<file path="config.mk">
export PLATFORM = ihp-sg13g2
export DESIGN_NAME = fixedpoint_div
export DESIGN_NICKNAME = d
export VERILOG_FILES = /design/src/rtl/fixedpoint_pkg.sv /design/src/rtl/fixedpoint_div.sv
export SDC_FILE = /design/constraint.sdc
export NUM_CORES = 1
export LEC_CHECK = 0
export BUFFER_PORTS_ARGS = -buffer_cell sg13g2_buf_2
export CAP_MARGIN = 20
export CORE_MARGIN = 24
export CORE_UTILIZATION = 35
export DETAILED_ROUTE_END_ITERATION = 8
export PLACE_DENSITY = 0.58
export SKIP_LAST_GASP = 1
export SLEW_MARGIN = 30
export SYNTH_ARGS = -nofsm -noshare
export SYNTH_HDL_FRONTEND = slang
export SYNTH_SLANG_ARGS = --single-unit
export TNS_END_PERCENT = 1
</file>
<file path="constraint.sdc">
create_clock -name clk -period 4.95 [get_ports clk]
set_clock_uncertainty 0.15 [all_clocks]
set_input_delay 0.7425 -clock clk [delete_from_list [all_inputs] [get_ports clk]]
set_output_delay 0.7425 -clock clk [all_outputs]
set_load 0.01 [all_outputs]
</file>
<file path="src/rtl/fixedpoint_pkg.sv">
// Q16.16 fixed-point types and constants shared by the arithmetic units.
// The divider's state enum lives here too.
package fixedpoint;

   localparam int WIDTH     = 32;
   localparam int FRAC      = 16;
   localparam int DIV_STEPS = WIDTH + FRAC;

   typedef logic signed [WIDTH-1:0] number;

   localparam logic [WIDTH-1:0] MAX_POS = 32'h7FFF_FFFF;
   localparam logic [WIDTH-1:0] MIN_NEG = 32'h8000_0000;

   typedef enum logic [1:0] {IDLE, CALC, DONE} div_state_t;

   // The most negative value maps to 0x80000000, which is still correct as an unsigned magnitude.
   function automatic logic [WIDTH-1:0] abs_u(input number x);
      logic [WIDTH-1:0] u;
      u = x;
      return x[WIDTH-1] ? (~u + WIDTH'(1)) : u;
   endfunction

endpackage

</file>
<file path="src/rtl/fixedpoint_div.sv">
// Sequential signed Q16.16 divider: radix-2 restoring, one quotient bit per cycle.
// Accepts in IDLE, runs DIV_STEPS CALC cycles, presents the result for one DONE cycle.
module fixedpoint_div
   import fixedpoint::*;
#(
   parameter bit SAT = 1'b1
) (
   input  logic  clk,
   input  logic  rst_n,
   input  logic  in_valid,
   input  number num,
   input  number den,
   output logic  in_ready,
   output number quot,
   output logic  out_valid,
   output logic  div_zero
);

   localparam int CW = $clog2(DIV_STEPS);

   div_state_t             state;
   logic                   sign;
   logic                   num_neg;
   logic                   dz;
   logic [WIDTH-1:0]       den_mag;
   logic [WIDTH-1:0]       rem;
   logic [DIV_STEPS-1:0]   dvd;
   logic [DIV_STEPS-1:0]   q;
   logic [CW-1:0]          count;

   logic [WIDTH:0]         r_shift;
   logic [WIDTH:0]         r_sub;
   logic                   ge;
   logic [DIV_STEPS-1:0]   lim;

   // Remainder stays below den_mag, so one extra bit holds the shifted value.
   assign r_shift = {rem, dvd[DIV_STEPS-1]};
   assign r_sub   = r_shift - {1'b0, den_mag};
   assign ge      = (r_shift >= {1'b0, den_mag});

   always_ff @(posedge clk) begin
      if (!rst_n) begin
         state   <= IDLE;
         sign    <= 1'b0;
         num_neg <= 1'b0;
         dz      <= 1'b0;
         den_mag <= '0;
         rem     <= '0;
         dvd     <= '0;
         q       <= '0;
         count   <= '0;
      end else begin
         case (state)
            IDLE: begin
               if (in_valid) begin
                  sign    <= num[WIDTH-1] ^ den[WIDTH-1];
                  num_neg <= num[WIDTH-1];
                  dz      <= (den == '0);
                  den_mag <= abs_u(den);
                  dvd     <= {abs_u(num), {FRAC{1'b0}}};
                  rem     <= '0;
                  q       <= '0;
                  count   <= CW'(DIV_STEPS - 1);
                  state   <= CALC;
               end
            end
            CALC: begin
               dvd <= {dvd[DIV_STEPS-2:0], 1'b0};
               rem <= ge ? r_sub[WIDTH-1:0] : r_shift[WIDTH-1:0];
               q   <= {q[DIV_STEPS-2:0], ge};
               if (count == '0) state <= DONE;
               else             count <= count - CW'(1);
            end
            DONE:    state <= IDLE;
            default: state <= IDLE;
         endcase
      end
   end

   assign in_ready = (state == IDLE);

   // Negative results may reach magnitude 2^31, positive ones only 2^31-1.
   assign lim = sign ? {{FRAC{1'b0}}, MIN_NEG} : {{FRAC{1'b0}}, MAX_POS};

   always_comb begin
      quot      = '0;
      out_valid = 1'b0;
      div_zero  = 1'b0;
      if (state == DONE) begin
         out_valid = 1'b1;
         if (dz) begin
            div_zero = 1'b1;
            quot     = num_neg ? MIN_NEG : MAX_POS;
         end else if (SAT && (q > lim)) begin
            quot = sign ? MIN_NEG : MAX_POS;
         end else begin
            quot = sign ? number'(-q[WIDTH-1:0]) : number'(q[WIDTH-1:0]);
         end
      end
   end

endmodule

</file>
Word-level counts from Yosys, hierarchy flattened:

Index checks and enable logic that the tools add are counted.

* register bits: 171
* bits of input ports: 67

* $add $sub $neg: 5
* order comparisons: 2
* equality and inequality tests: 5
* mux-type cells: 25
* bitwise logic cells: 3
* reduce and logical (&&, ||, !) cells: 8

Operators with widths (number)
* $mux W32: 11
* $pmux W48 S2: 2
* $mux W48: 2
* $add A32 B1 Y32 const B: 2
* $not A32 Y32: 2
* $pmux W32 S2: 1
* $gt A48 B32 Y1: 1
* $ge A33 B32 Y1: 1
* $logic_not A32 Y1: 1
* $neg A32 Y32: 1
* $sub A32 B32 Y32: 1
* $mux W6: 2
* $pmux W6 S2: 1
* $logic_not A6 Y1: 1
* $ne A2 B2 Y1 const B: 3
* $reduce_and A2 Y1: 3
* $sub A6 B1 Y6 const B: 1
* $mux W2: 2
* $pmux W2 S2: 1
* $mux W1: 3
* $reduce_and A3 Y1: 1
* $eq A2 B1 Y1 const B: 1
* $eq A2 B2 Y1 const B: 1
* $logic_not A2 Y1: 1
* 2 further kinds: 2

Longest topological paths before layout:

Gate-level depths: netlist of run 1.

* depth after elaboration: 5
* depth in mapped cells: 17
* gate-level depth less buffers: 11

Least setup slack after synthesis of run 1:

No wires, ideal clock.

* path type: flip-flop to output port
* start: register q[0]
* end: output port quot[8]
* arrival time: 1.964 ns
* setup slack: 2.094 ns
* stages on the path, launching flop included: 18
* buffers on the path: 6
* path through: dfrbpq_1 buf_2 or3_1 buf_4 nor3_1 and4_1 buf_2 and3_1 buf_2 nand3_1 or3_1 a21o_1 buf_2 nor2_2 buf_2 a21oi_1 o21ai_1 a21oi_1

* cells in the longest elaborated chain, start to end: 5
* elaborated cells on any way between the ends: 6

Ends and longest elaborated chain
* from (decl): RTL line fixedpoint_div.sv:28 `logic [DIV_STEPS-1:0] q;`
* from (signal assigned): RTL line fixedpoint_div.sv:70 `q <= {q[DIV_STEPS-2:0], ge};`
* $neg A32 Y32: RTL line fixedpoint_div.sv:97 `quot = sign ? number'(-q[WIDTH-1:0]) : number'(q[WIDTH-1:0]);`
* $mux W32: RTL line fixedpoint_div.sv:97
* $mux W32 (*): RTL line fixedpoint_div.sv:94 `end else if (SAT && (q > lim)) begin`
* $mux W32 (*): RTL line fixedpoint_div.sv:91 `if (dz) begin`
* $mux W32 (*): RTL line fixedpoint_div.sv:89 `if (state == DONE) begin`
* to (decl): RTL line fixedpoint_div.sv:14 `output number quot,`

Mark *: on every way between the ends. The rest lies on a longest branch, timed or not.

Final worst setup path of run 1:

* start: register q[0]
* end: output port quot[5]

Same word-level chain as after synthesis.

==> flow_summary.ini, run 1 <==
[outcome]
status = complete, but fails checks
violations = fanout limit

[layout]
final_layout_size_suffix_gt1_share_pct = 9.15
antenna_cells = 0
area_delta_synth_final_pct = 14.3
final_cell_mix = 155 x dfrbpq_1, 155 x tiehi, 137 x a21oi_1
fillers = 3741
fin_nets = 1900
fin_area_mm2 = 0.0239

[sta]
max-slew-margin-rel_pct = 78.0
drv_fanout = 1
worst_pin_slew_ns = 0.552
hold_viol = 0
fmax_mhz = 273
min_period_ns = 3.66
period_share_pct = 73.9
setup_viol = 0
drv_slew = 0
finalSetupTns_ns = 0
rsz0062_at_grt = no

[worst_setup_path]
end_kind = output pin
path_cells = or3_1, nor3_1, and4_1, and3_1, nand3_1, or3_1, a21o_1, buf_1, buf_1, a21o_1, a22oi_1, nor2_1, nor2_1, buf_2
critPathLaunchType = flip-flop
r2r_start = den_mag[11]$_SDFFE_PN0P_
crit_type = reg -> out
cpMaxStageDelayCell = and4_1
critical-path-max-stage-delay_ns = 0.26
crit_arrival_ns = 2.77
crit_start = q[0]$_SDFFE_PN0P_
path_buf_inv = 3
cp_max_fo = 8
cp_top_family = simple AND/OR/NAND/NOR gates
cp.required_ns = 4.06

[synthesis]
ys_types = 36
synth_top_area_share_pct = 36.3
synth_top_cells_by_area = dfrbpq_1 36%, a22oi_1 6.1%, a21oi_1 5.9%
ys.flop_type = dfrbpq_1
synthesis.instances = 1571
syn_avg_cell_area_um2 = 13.3
yosys.area.top_type = dfrbpq_1
ys_warn_count = 1
synth_area_mm2 = 0.0209
synth_seq_cells = 155
synth_seq_area_share_pct = 36.3

[global_routing]
grt_usage_pct = 6.65
antenna_found_initial = 0
grt_start_max_net_pins = 17
overflow = 0
grt_pass1_vias = 11100
grt_pass1_wl_um = 69000

[worst_hold_path]
hold_path_startpoint = dvd[16]$_SDFFE_PN0P_
hp-class = reg -> reg

[route]
vias = 11100
vias_per_cell = 6.07
drtAntennaViolNets = 0
first_pass_iters = 4
dr.first_iter.drc_count = 564
drcViolationCount = 0
wl_per_cell_um = 23.7
drt-total-wl_um = 43600

[die]
initial_core_util_pct = 35.9
core_area_mm2 = 0.0582
ios = 102
rows = 63
dieArea_mm2 = 0.0855
tap_cells = 0
die_x_um = 292
die_h_um = 292

[clocking]
clock_sinks = 155
hold_buffers = 0
ctsLongestPathBuffers = 3
cts_tree = done
clock_latency_ns = 0.37
numCtsBuffers = 49
clk_pin_slew_ns = 0.03
cts_root_buf = buf_8
cts_setup_buffers = 0
h-tree-depth = 5
cts_resized = 0

[placement]
port-buffer-count = 101
place.gp.congestion = 0.541
placed_area_mm2 = 0.0223
dpl.hpwl_um = 34600

[power]
power-per-cell-area_mw_per_mm2 = 151
vdd_ir_drop_max_mv = 4.34
p_leak_nw = 2240

[run]
max-cap-violations = 0
==> stage by stage <==
stage                     setup WS [ns]  cells  power (mW)  hold slack [ns]  utilization [%]
after floorplan                    2.09   1725        2.11            0.124                -
after global placement             1.72   1782        2.21            0.137             38.4
after detailed placement           1.62   1782        2.22            0.149             38.4
after CTS                          1.28   1836        3.63            0.157             41.0
after global routing               1.01   1836        3.74            0.172             41.0
final                              1.29   1836        3.61            0.149             41.0
==> metal layers <==
metal   part of all wire (%)  GRT usage [%]  wire length [µm]  vias to the layer above
Metal5                     0              0                 0                        -
Metal4                   1.9              0               815                        0
Metal3                    50           11.9             21600                      199
Metal2                    49           15.0             21200                     5051
Metal1                     -              -                 -                     5893
==> state kept, by name, indices dropped and copies added (netlist names) <==
| signal | flops |
|---|---|
| num_neg | 1 |
| sign | 1 |
| rem | 32 |
| state | 2 |
| dvd | 32 |
| den_mag | 32 |
| q | 48 |
| count | 6 |
| dz | 1 |
==> synth_stat cells, types with 24 or more instances <==
| master | n |
|---|---|
| a21oi_1 | 137 |
| a22oi_1 | 117 |
| and2_1 | 33 |
| buf_1 | 124 |
| dfrbpq_1 | 155 |
| inv_1 | 98 |
| nand2_1 | 115 |
| nand2b_1 | 40 |
| nand3_1 | 65 |
| nor2_1 | 136 |
| nor2b_1 | 65 |
| nor3_1 | 66 |
| nor4_1 | 25 |
| o21ai_1 | 136 |
| xnor2_1 | 66 |
| xor2_1 | 24 |
==> layout make-up <==
cell class | count | area (µm²) | area share [%]
clock buffer | 49 | 1500 | 6.30
timing repair buffer | 216 | 1750 | 7.33
inverter | 98 | 533 | 2.23
tie | 155 | 1120 | 4.71
sequential | 155 | 7590 | 31.8
multi-input combinational | 1158 | 11300 | 47.5
clock inverter | 5 | 27.2 | 0.114
==> worst paths after layout <==
check                              end  slack, ns  cells after the start
setup / recovery               quot[5]       1.29                     14
hold / removal    dvd[17]$_SDFFE_PN0P_       0.15                      2
setup reg to reg  rem[15]$_SDFFE_PN0P_       1.76                     13
hold reg to reg   dvd[17]$_SDFFE_PN0P_       0.15                      2
==> cells by family after synthesis <==
kind of cell	count (synthesis)	share of synthesized area (%)
AO/OA/AOI/OAI	423	20.1
XOR/XNOR	90	6.25
buffers and inverters	257	9.35
flip-flops	155	36.3
other	1	0.0347
AND/OR/NAND/NOR	645	27.9
==> worst reg2reg max path, stage by stage (launching register included) <==
cell,delay (ns)
dfrbpq_1,0.27
nor2b_1,0.10
nor3_1,0.21
and4_1,0.21
o21ai_1,0.26
nand3_1,0.18
nand4_1,0.21
nand4_1,0.14
nand4_1,0.16
a221oi_1,0.45
buf_1,0.28
buf_1,0.23
or4_1,0.15
nand3_1,0.05
==> power by group <==
group | switching (mW) | internal, mW | total (mW)
clock | 0.437 | 0.961 | 1.40
sequential | 0.0372 | 1.77 | 1.81
combinational | 0.251 | 0.147 | 0.399
total | 0.725 | 2.88 | 3.61
Power figures use the tool's default switching activity.
==> run 2: changes to the inputs <==
- PLACE_DENSITY: 0.58 -> 0.6
- clock period: 4.95 -> 2.99 ns (I/O delays scaled with it)
==> flow_summary.ini, run 2 (same netlist as run 1, synthesis figures left out) <==
[outcome]
status = complete, but fails checks
violations = fanout limit

[layout]
fin_area_mm2 = 0.0244
fin_nets = 1945
seq_area_mm2 = 0.00760
multi_input_area_mm2 = 0.0114
final_layout_size_suffix_gt1_share_pct = 10.4
final_cell_mix = 155 x tiehi, 150 x dfrbpq_1, 144 x buf_1
fillers = 3698
top_register = q
antenna_cells = 0
final_common_cell = tiehi
largest_reg_flops = 48
area_delta_synth_final_pct = 16.7
fin_cells = 1881
fin_util_pct = 41.9

[route]
drtAntennaViolNets = 0
drcViolationCount = 0
vias_per_cell = 5.91
drt-total-wl_um = 43700
dr.first_iter.drc_count = 558
vias = 11100
first_pass_iters = 5
wl_per_cell_um = 23.2

[run]
max-cap-violations = 0

[power]
power-per-cell-area_mw_per_mm2 = 245
p_leak_nw = 2220
finalPower_mw = 5.98
vdd_ir_drop_max_mv = 3.18

[worst_setup_path]
ff2ff_setup_slack_ns = 0.36
cp.required_ns = 2.39
critPathLaunchType = flip-flop
crit_type = reg -> out
crit_arrival_ns = 2.24
worst_r2r_endpoint = rem[29]$_SDFFE_PN0P_
r2r_start = den_mag[17]$_SDFFE_PN0P_
cp_max_fo = 8
end_kind = output pin
rr_worst_depth = 13

[worst_hold_path]
hold_path_startpoint = num[0]
holdPathStages = 3
min_to = dvd[16]$_SDFFE_PN0P_
hp-class = in -> reg

[global_routing]
grt_pass1_vias = 11100
grt_pass1_wl_um = 68100
grt_usage_pct = 6.59
antenna_found_initial = 0
overflow = 0
grt_start_max_net_pins = 17

[clocking]
h-tree-depth = 5
numCtsBuffers = 49
cts_root_buf = buf_8
clock_sinks = 155
ctsLongestPathBuffers = 3
clk_pin_slew_ns = 0.03
clock_latency_ns = 0.38
hold_buffers = 0
cts_tree = done

[sta]
drv_fanout = 1
worst_pin_slew_ns = 0.633
setup_viol = 0
whs_ns = 0.142
hold_viol = 0
drv_slew = 0
min_period_ns = 2.83
rsz0062_at_grt = yes
fmax_mhz = 353
max-slew-margin-rel_pct = 74.8
setup_ws_ns = 0.155
period_share_pct = 94.8
finalSetupTns_ns = 0

[die]
ios = 102
core_area_mm2 = 0.0582
die_h_um = 292
dieArea_mm2 = 0.0855
tap_cells = 0
rows = 63
die_x_um = 292
initial_core_util_pct = 35.9

[placement]
dpl.hpwl_um = 34300
place.gp.congestion = 0.534
pre_cts_slack_ns = 0.133
placed_area_mm2 = 0.0226
dp_cells = 1803
port-buffer-count = 101
==> run 2: final cells by class <==
| type | instances | area share (%) |
|---|---|---|
| Sequential cell | 155 | 31.2 |
| Multi-Input combinational cell | 1158 | 46.6 |
| Timing Repair Buffer | 261 | 9.12 |
| Clock buffer | 49 | 6.17 |
| Inverter | 98 | 2.19 |
| Tie cell | 155 | 4.61 |
| Clock inverter | 5 | 0.112 |
==> run 2: worst max path at each step <==
stage	to	cells past startpoint	start
after detailed placement	den_mag[31]$_SDFFE_PN0P_	11	den[0]
after CTS	quot[11]	13	q[9]$_SDFFE_PN0P_
after global placement	den_mag[31]$_SDFFE_PN0P_	11	den[0]
after global routing	quot[28]	14	q[4]$_SDFFE_PN0P_
final	quot[29]	13	q[4]$_SDFFE_PN0P_
after floorplan	quot[8]	17	q[0]$_SDFFE_PN0P_
==> run 2: metal layers <==
layer,track usage [%],wire (µm)
Metal5,0,5
Metal2,14.9,21600
Metal3,11.6,21200
Metal4,0.106,931
==> run 2: what timing repair did <==
action,in CTS,in global routing
gates resized for setup,5,12
endpoints found under the setup margin,30,30
hold endpoints to repair,0,0
setup buffers,3,21
pin swaps,2,9
==> run 2: worst max-delay path, cell delays in order (launching register included) <==
cell and delay [ns]:
dfrbpq_2 0.19, or3_1 0.18, nor3_2 0.11, and4_1 0.20, and3_2 0.15, nand3_1 0.10, or3_1 0.16, a21o_2 0.17
buf_2 0.13, a21o_1 0.12, a22oi_1 0.12, nor2_1 0.06, nor2_1 0.07, buf_2 0.10
==> run 2: report_power, final <==
part	internal [mW]	switching, mW
Sequential	2.93	0.0610
Combinational	0.250	0.414
Clock	1.59	0.727
Total	4.77	1.20
==> run 3: changes to the inputs <==
- CELL_PAD_IN_SITES_DETAIL_PLACEMENT: unset -> 1
- CELL_PAD_IN_SITES_GLOBAL_PLACEMENT: unset -> 1
- PLACE_DENSITY: 0.6 -> 0.73
==> flow_summary.ini, run 3 (same netlist as run 1, synthesis figures left out) <==
[die]
rows = 63
tap_cells = 0
die_h_um = 292
ios = 102
initial_core_util_pct = 35.9
die_x_um = 292
dieArea_mm2 = 0.0855
core_area_mm2 = 0.0582

[sta]
setup_viol = 0
whs_ns = 0.141
fmax_mhz = 344
rsz0062_at_grt = yes
finalSetupTns_ns = 0
period_share_pct = 97.2
drv_fanout = 1
hold_viol = 0
setup_ws_ns = 0.0829
max-slew-margin-rel_pct = 76.8
worst_pin_slew_ns = 0.582
drv_slew = 0
min_period_ns = 2.91

[route]
top_layer_used = Metal5
metal4_length_um = 1060
vias = 11400
drtAntennaViolNets = 0
wl_metal3_um = 22700
dr.first_iter.drc_count = 574
first_pass_iters = 5
wl_per_cell_um = 26.0
drcViolationCount = 0
wl_metal2_um = 25000
drt-total-wl_um = 48800
vias_per_cell = 6.10

[layout]
top_register = q
largest_reg_flops = 48
fillers = 4319
fin_area_mm2 = 0.0243
fin_cells = 1875
final_layout_size_suffix_gt1_share_pct = 10.4
final_cell_mix = 155 x tiehi, 150 x dfrbpq_1, 138 x buf_1
antenna_cells = 0
multi_input_area_mm2 = 0.0114
seq_area_mm2 = 0.00760
fin_nets = 1939
final_common_cell = tiehi
area_delta_synth_final_pct = 16.3

[worst_setup_path]
path_cells = or2_1, nor4_1, and4_2, and3_2, nand3_1, or3_1, a21o_2, nor2_2, buf_2, a21oi_1, o21ai_1, a21oi_1, buf_2
cp.required_ns = 2.39
cp_max_fo = 6
critPathLaunchType = flip-flop
crit_arrival_ns = 2.31
cpMaxStageDelayCell = and4_2
end_kind = output pin
critical-path-max-stage-delay_ns = 0.24
crit_type = reg -> out

[power]
vdd_ir_drop_max_mv = 4.21
power-per-cell-area_mw_per_mm2 = 248
p_leak_nw = 2040

[worst_hold_path]
hp-class = in -> reg

[global_routing]
antenna_found_initial = 0
grt_usage_pct = 7.36
overflow = 0
grt_pass1_vias = 11900
grt_pass1_wl_um = 76200
grt_start_max_net_pins = 17

[clocking]
clock_latency_ns = 0.37
hold_buffers = 0
ctsLongestPathBuffers = 3
h-tree-depth = 5
clock_sinks = 155
clk_pin_slew_ns = 0.03
cts_root_buf = buf_8
numCtsBuffers = 49
cts_tree = done

[placement]
port-buffer-count = 101
dp_cells = 1801
placed_area_mm2 = 0.0225
pre_cts_slack_ns = 0.0493
place.gp.congestion = 0.535
dpl.hpwl_um = 38400

[outcome]
status = complete, but fails checks
violations = fanout limit

[run]
max-cap-violations = 0
run 3: cell types whose count changed in the layout (fill, tap and decap cells not counted), sizes merged:
cell | before | now
buf | 310 | 304
run 3: where the power goes:
| group | total (mW) | internal [mW] | switching [mW] |
|---|---|---|---|
| registers | 3.00 | 2.93 | 0.0657 |
| logic | 0.690 | 0.256 | 0.433 |
| clock network | 2.33 | 1.59 | 0.739 |
| total | 6.02 | 4.78 | 1.24 |
run 3: worst max-delay path, delay by kind of cell (launching register included):
kind / cells / cell delay (ns)
and+or+nand+nor: 7 / 1.07
AOI/OAI and AO/OA: 4 / 0.44
buffers and inverters: 2 / 0.23
DFF: 1 / 0.21
run 3: metrics by stage:
stage               utilization, %  power (mW)
floorplan                        -        3.49
global placement              38.8        3.67
detailed placement            38.8        3.69
CTS                           41.5        6.05
global route                  41.8        6.25
finish                        41.8        6.02
run 3: layout make-up:
cell class              instances  area share [%]
clock inverters                 5           0.112
repair buffers                255            8.76
flip-flops and latches        155            31.3
clock buffers                  49            6.19
multi-input cells            1158            46.8
inverters                      98            2.20
tie cells                     155            4.63
run 3: worst paths after layout:
path                                          startpoint                 endpoint  slack, ns  cells after the start
worst max-delay path                  q[15]$_SDFFE_PN0P_                  quot[4]       0.08                     13
worst min register to register     count[4]$_SDFFE_PN0P_    count[4]$_SDFFE_PN0P_       0.16                      2
worst min-delay path                              den[0]  den_mag[0]$_SDFFE_PN0P_       0.14                      3
worst max register to register  den_mag[16]$_SDFFE_PN0P_      rem[8]$_SDFFE_PN0P_       0.25                     14
run 3: routing by layer:
layer	global-route usage, %	vias to the layer above
Metal5	0	-
Metal4	0.0503	3
Metal3	12.5	177
Metal2	17.3	5272
Metal1	-	5983
run 3: repair_timing:
item / 4_1_cts / 5_1_grt
setup endpoints to repair: 31 / 37
pin swaps: 2 / 8
setup buffers: 5 / 15
resized for setup: 6 / 9
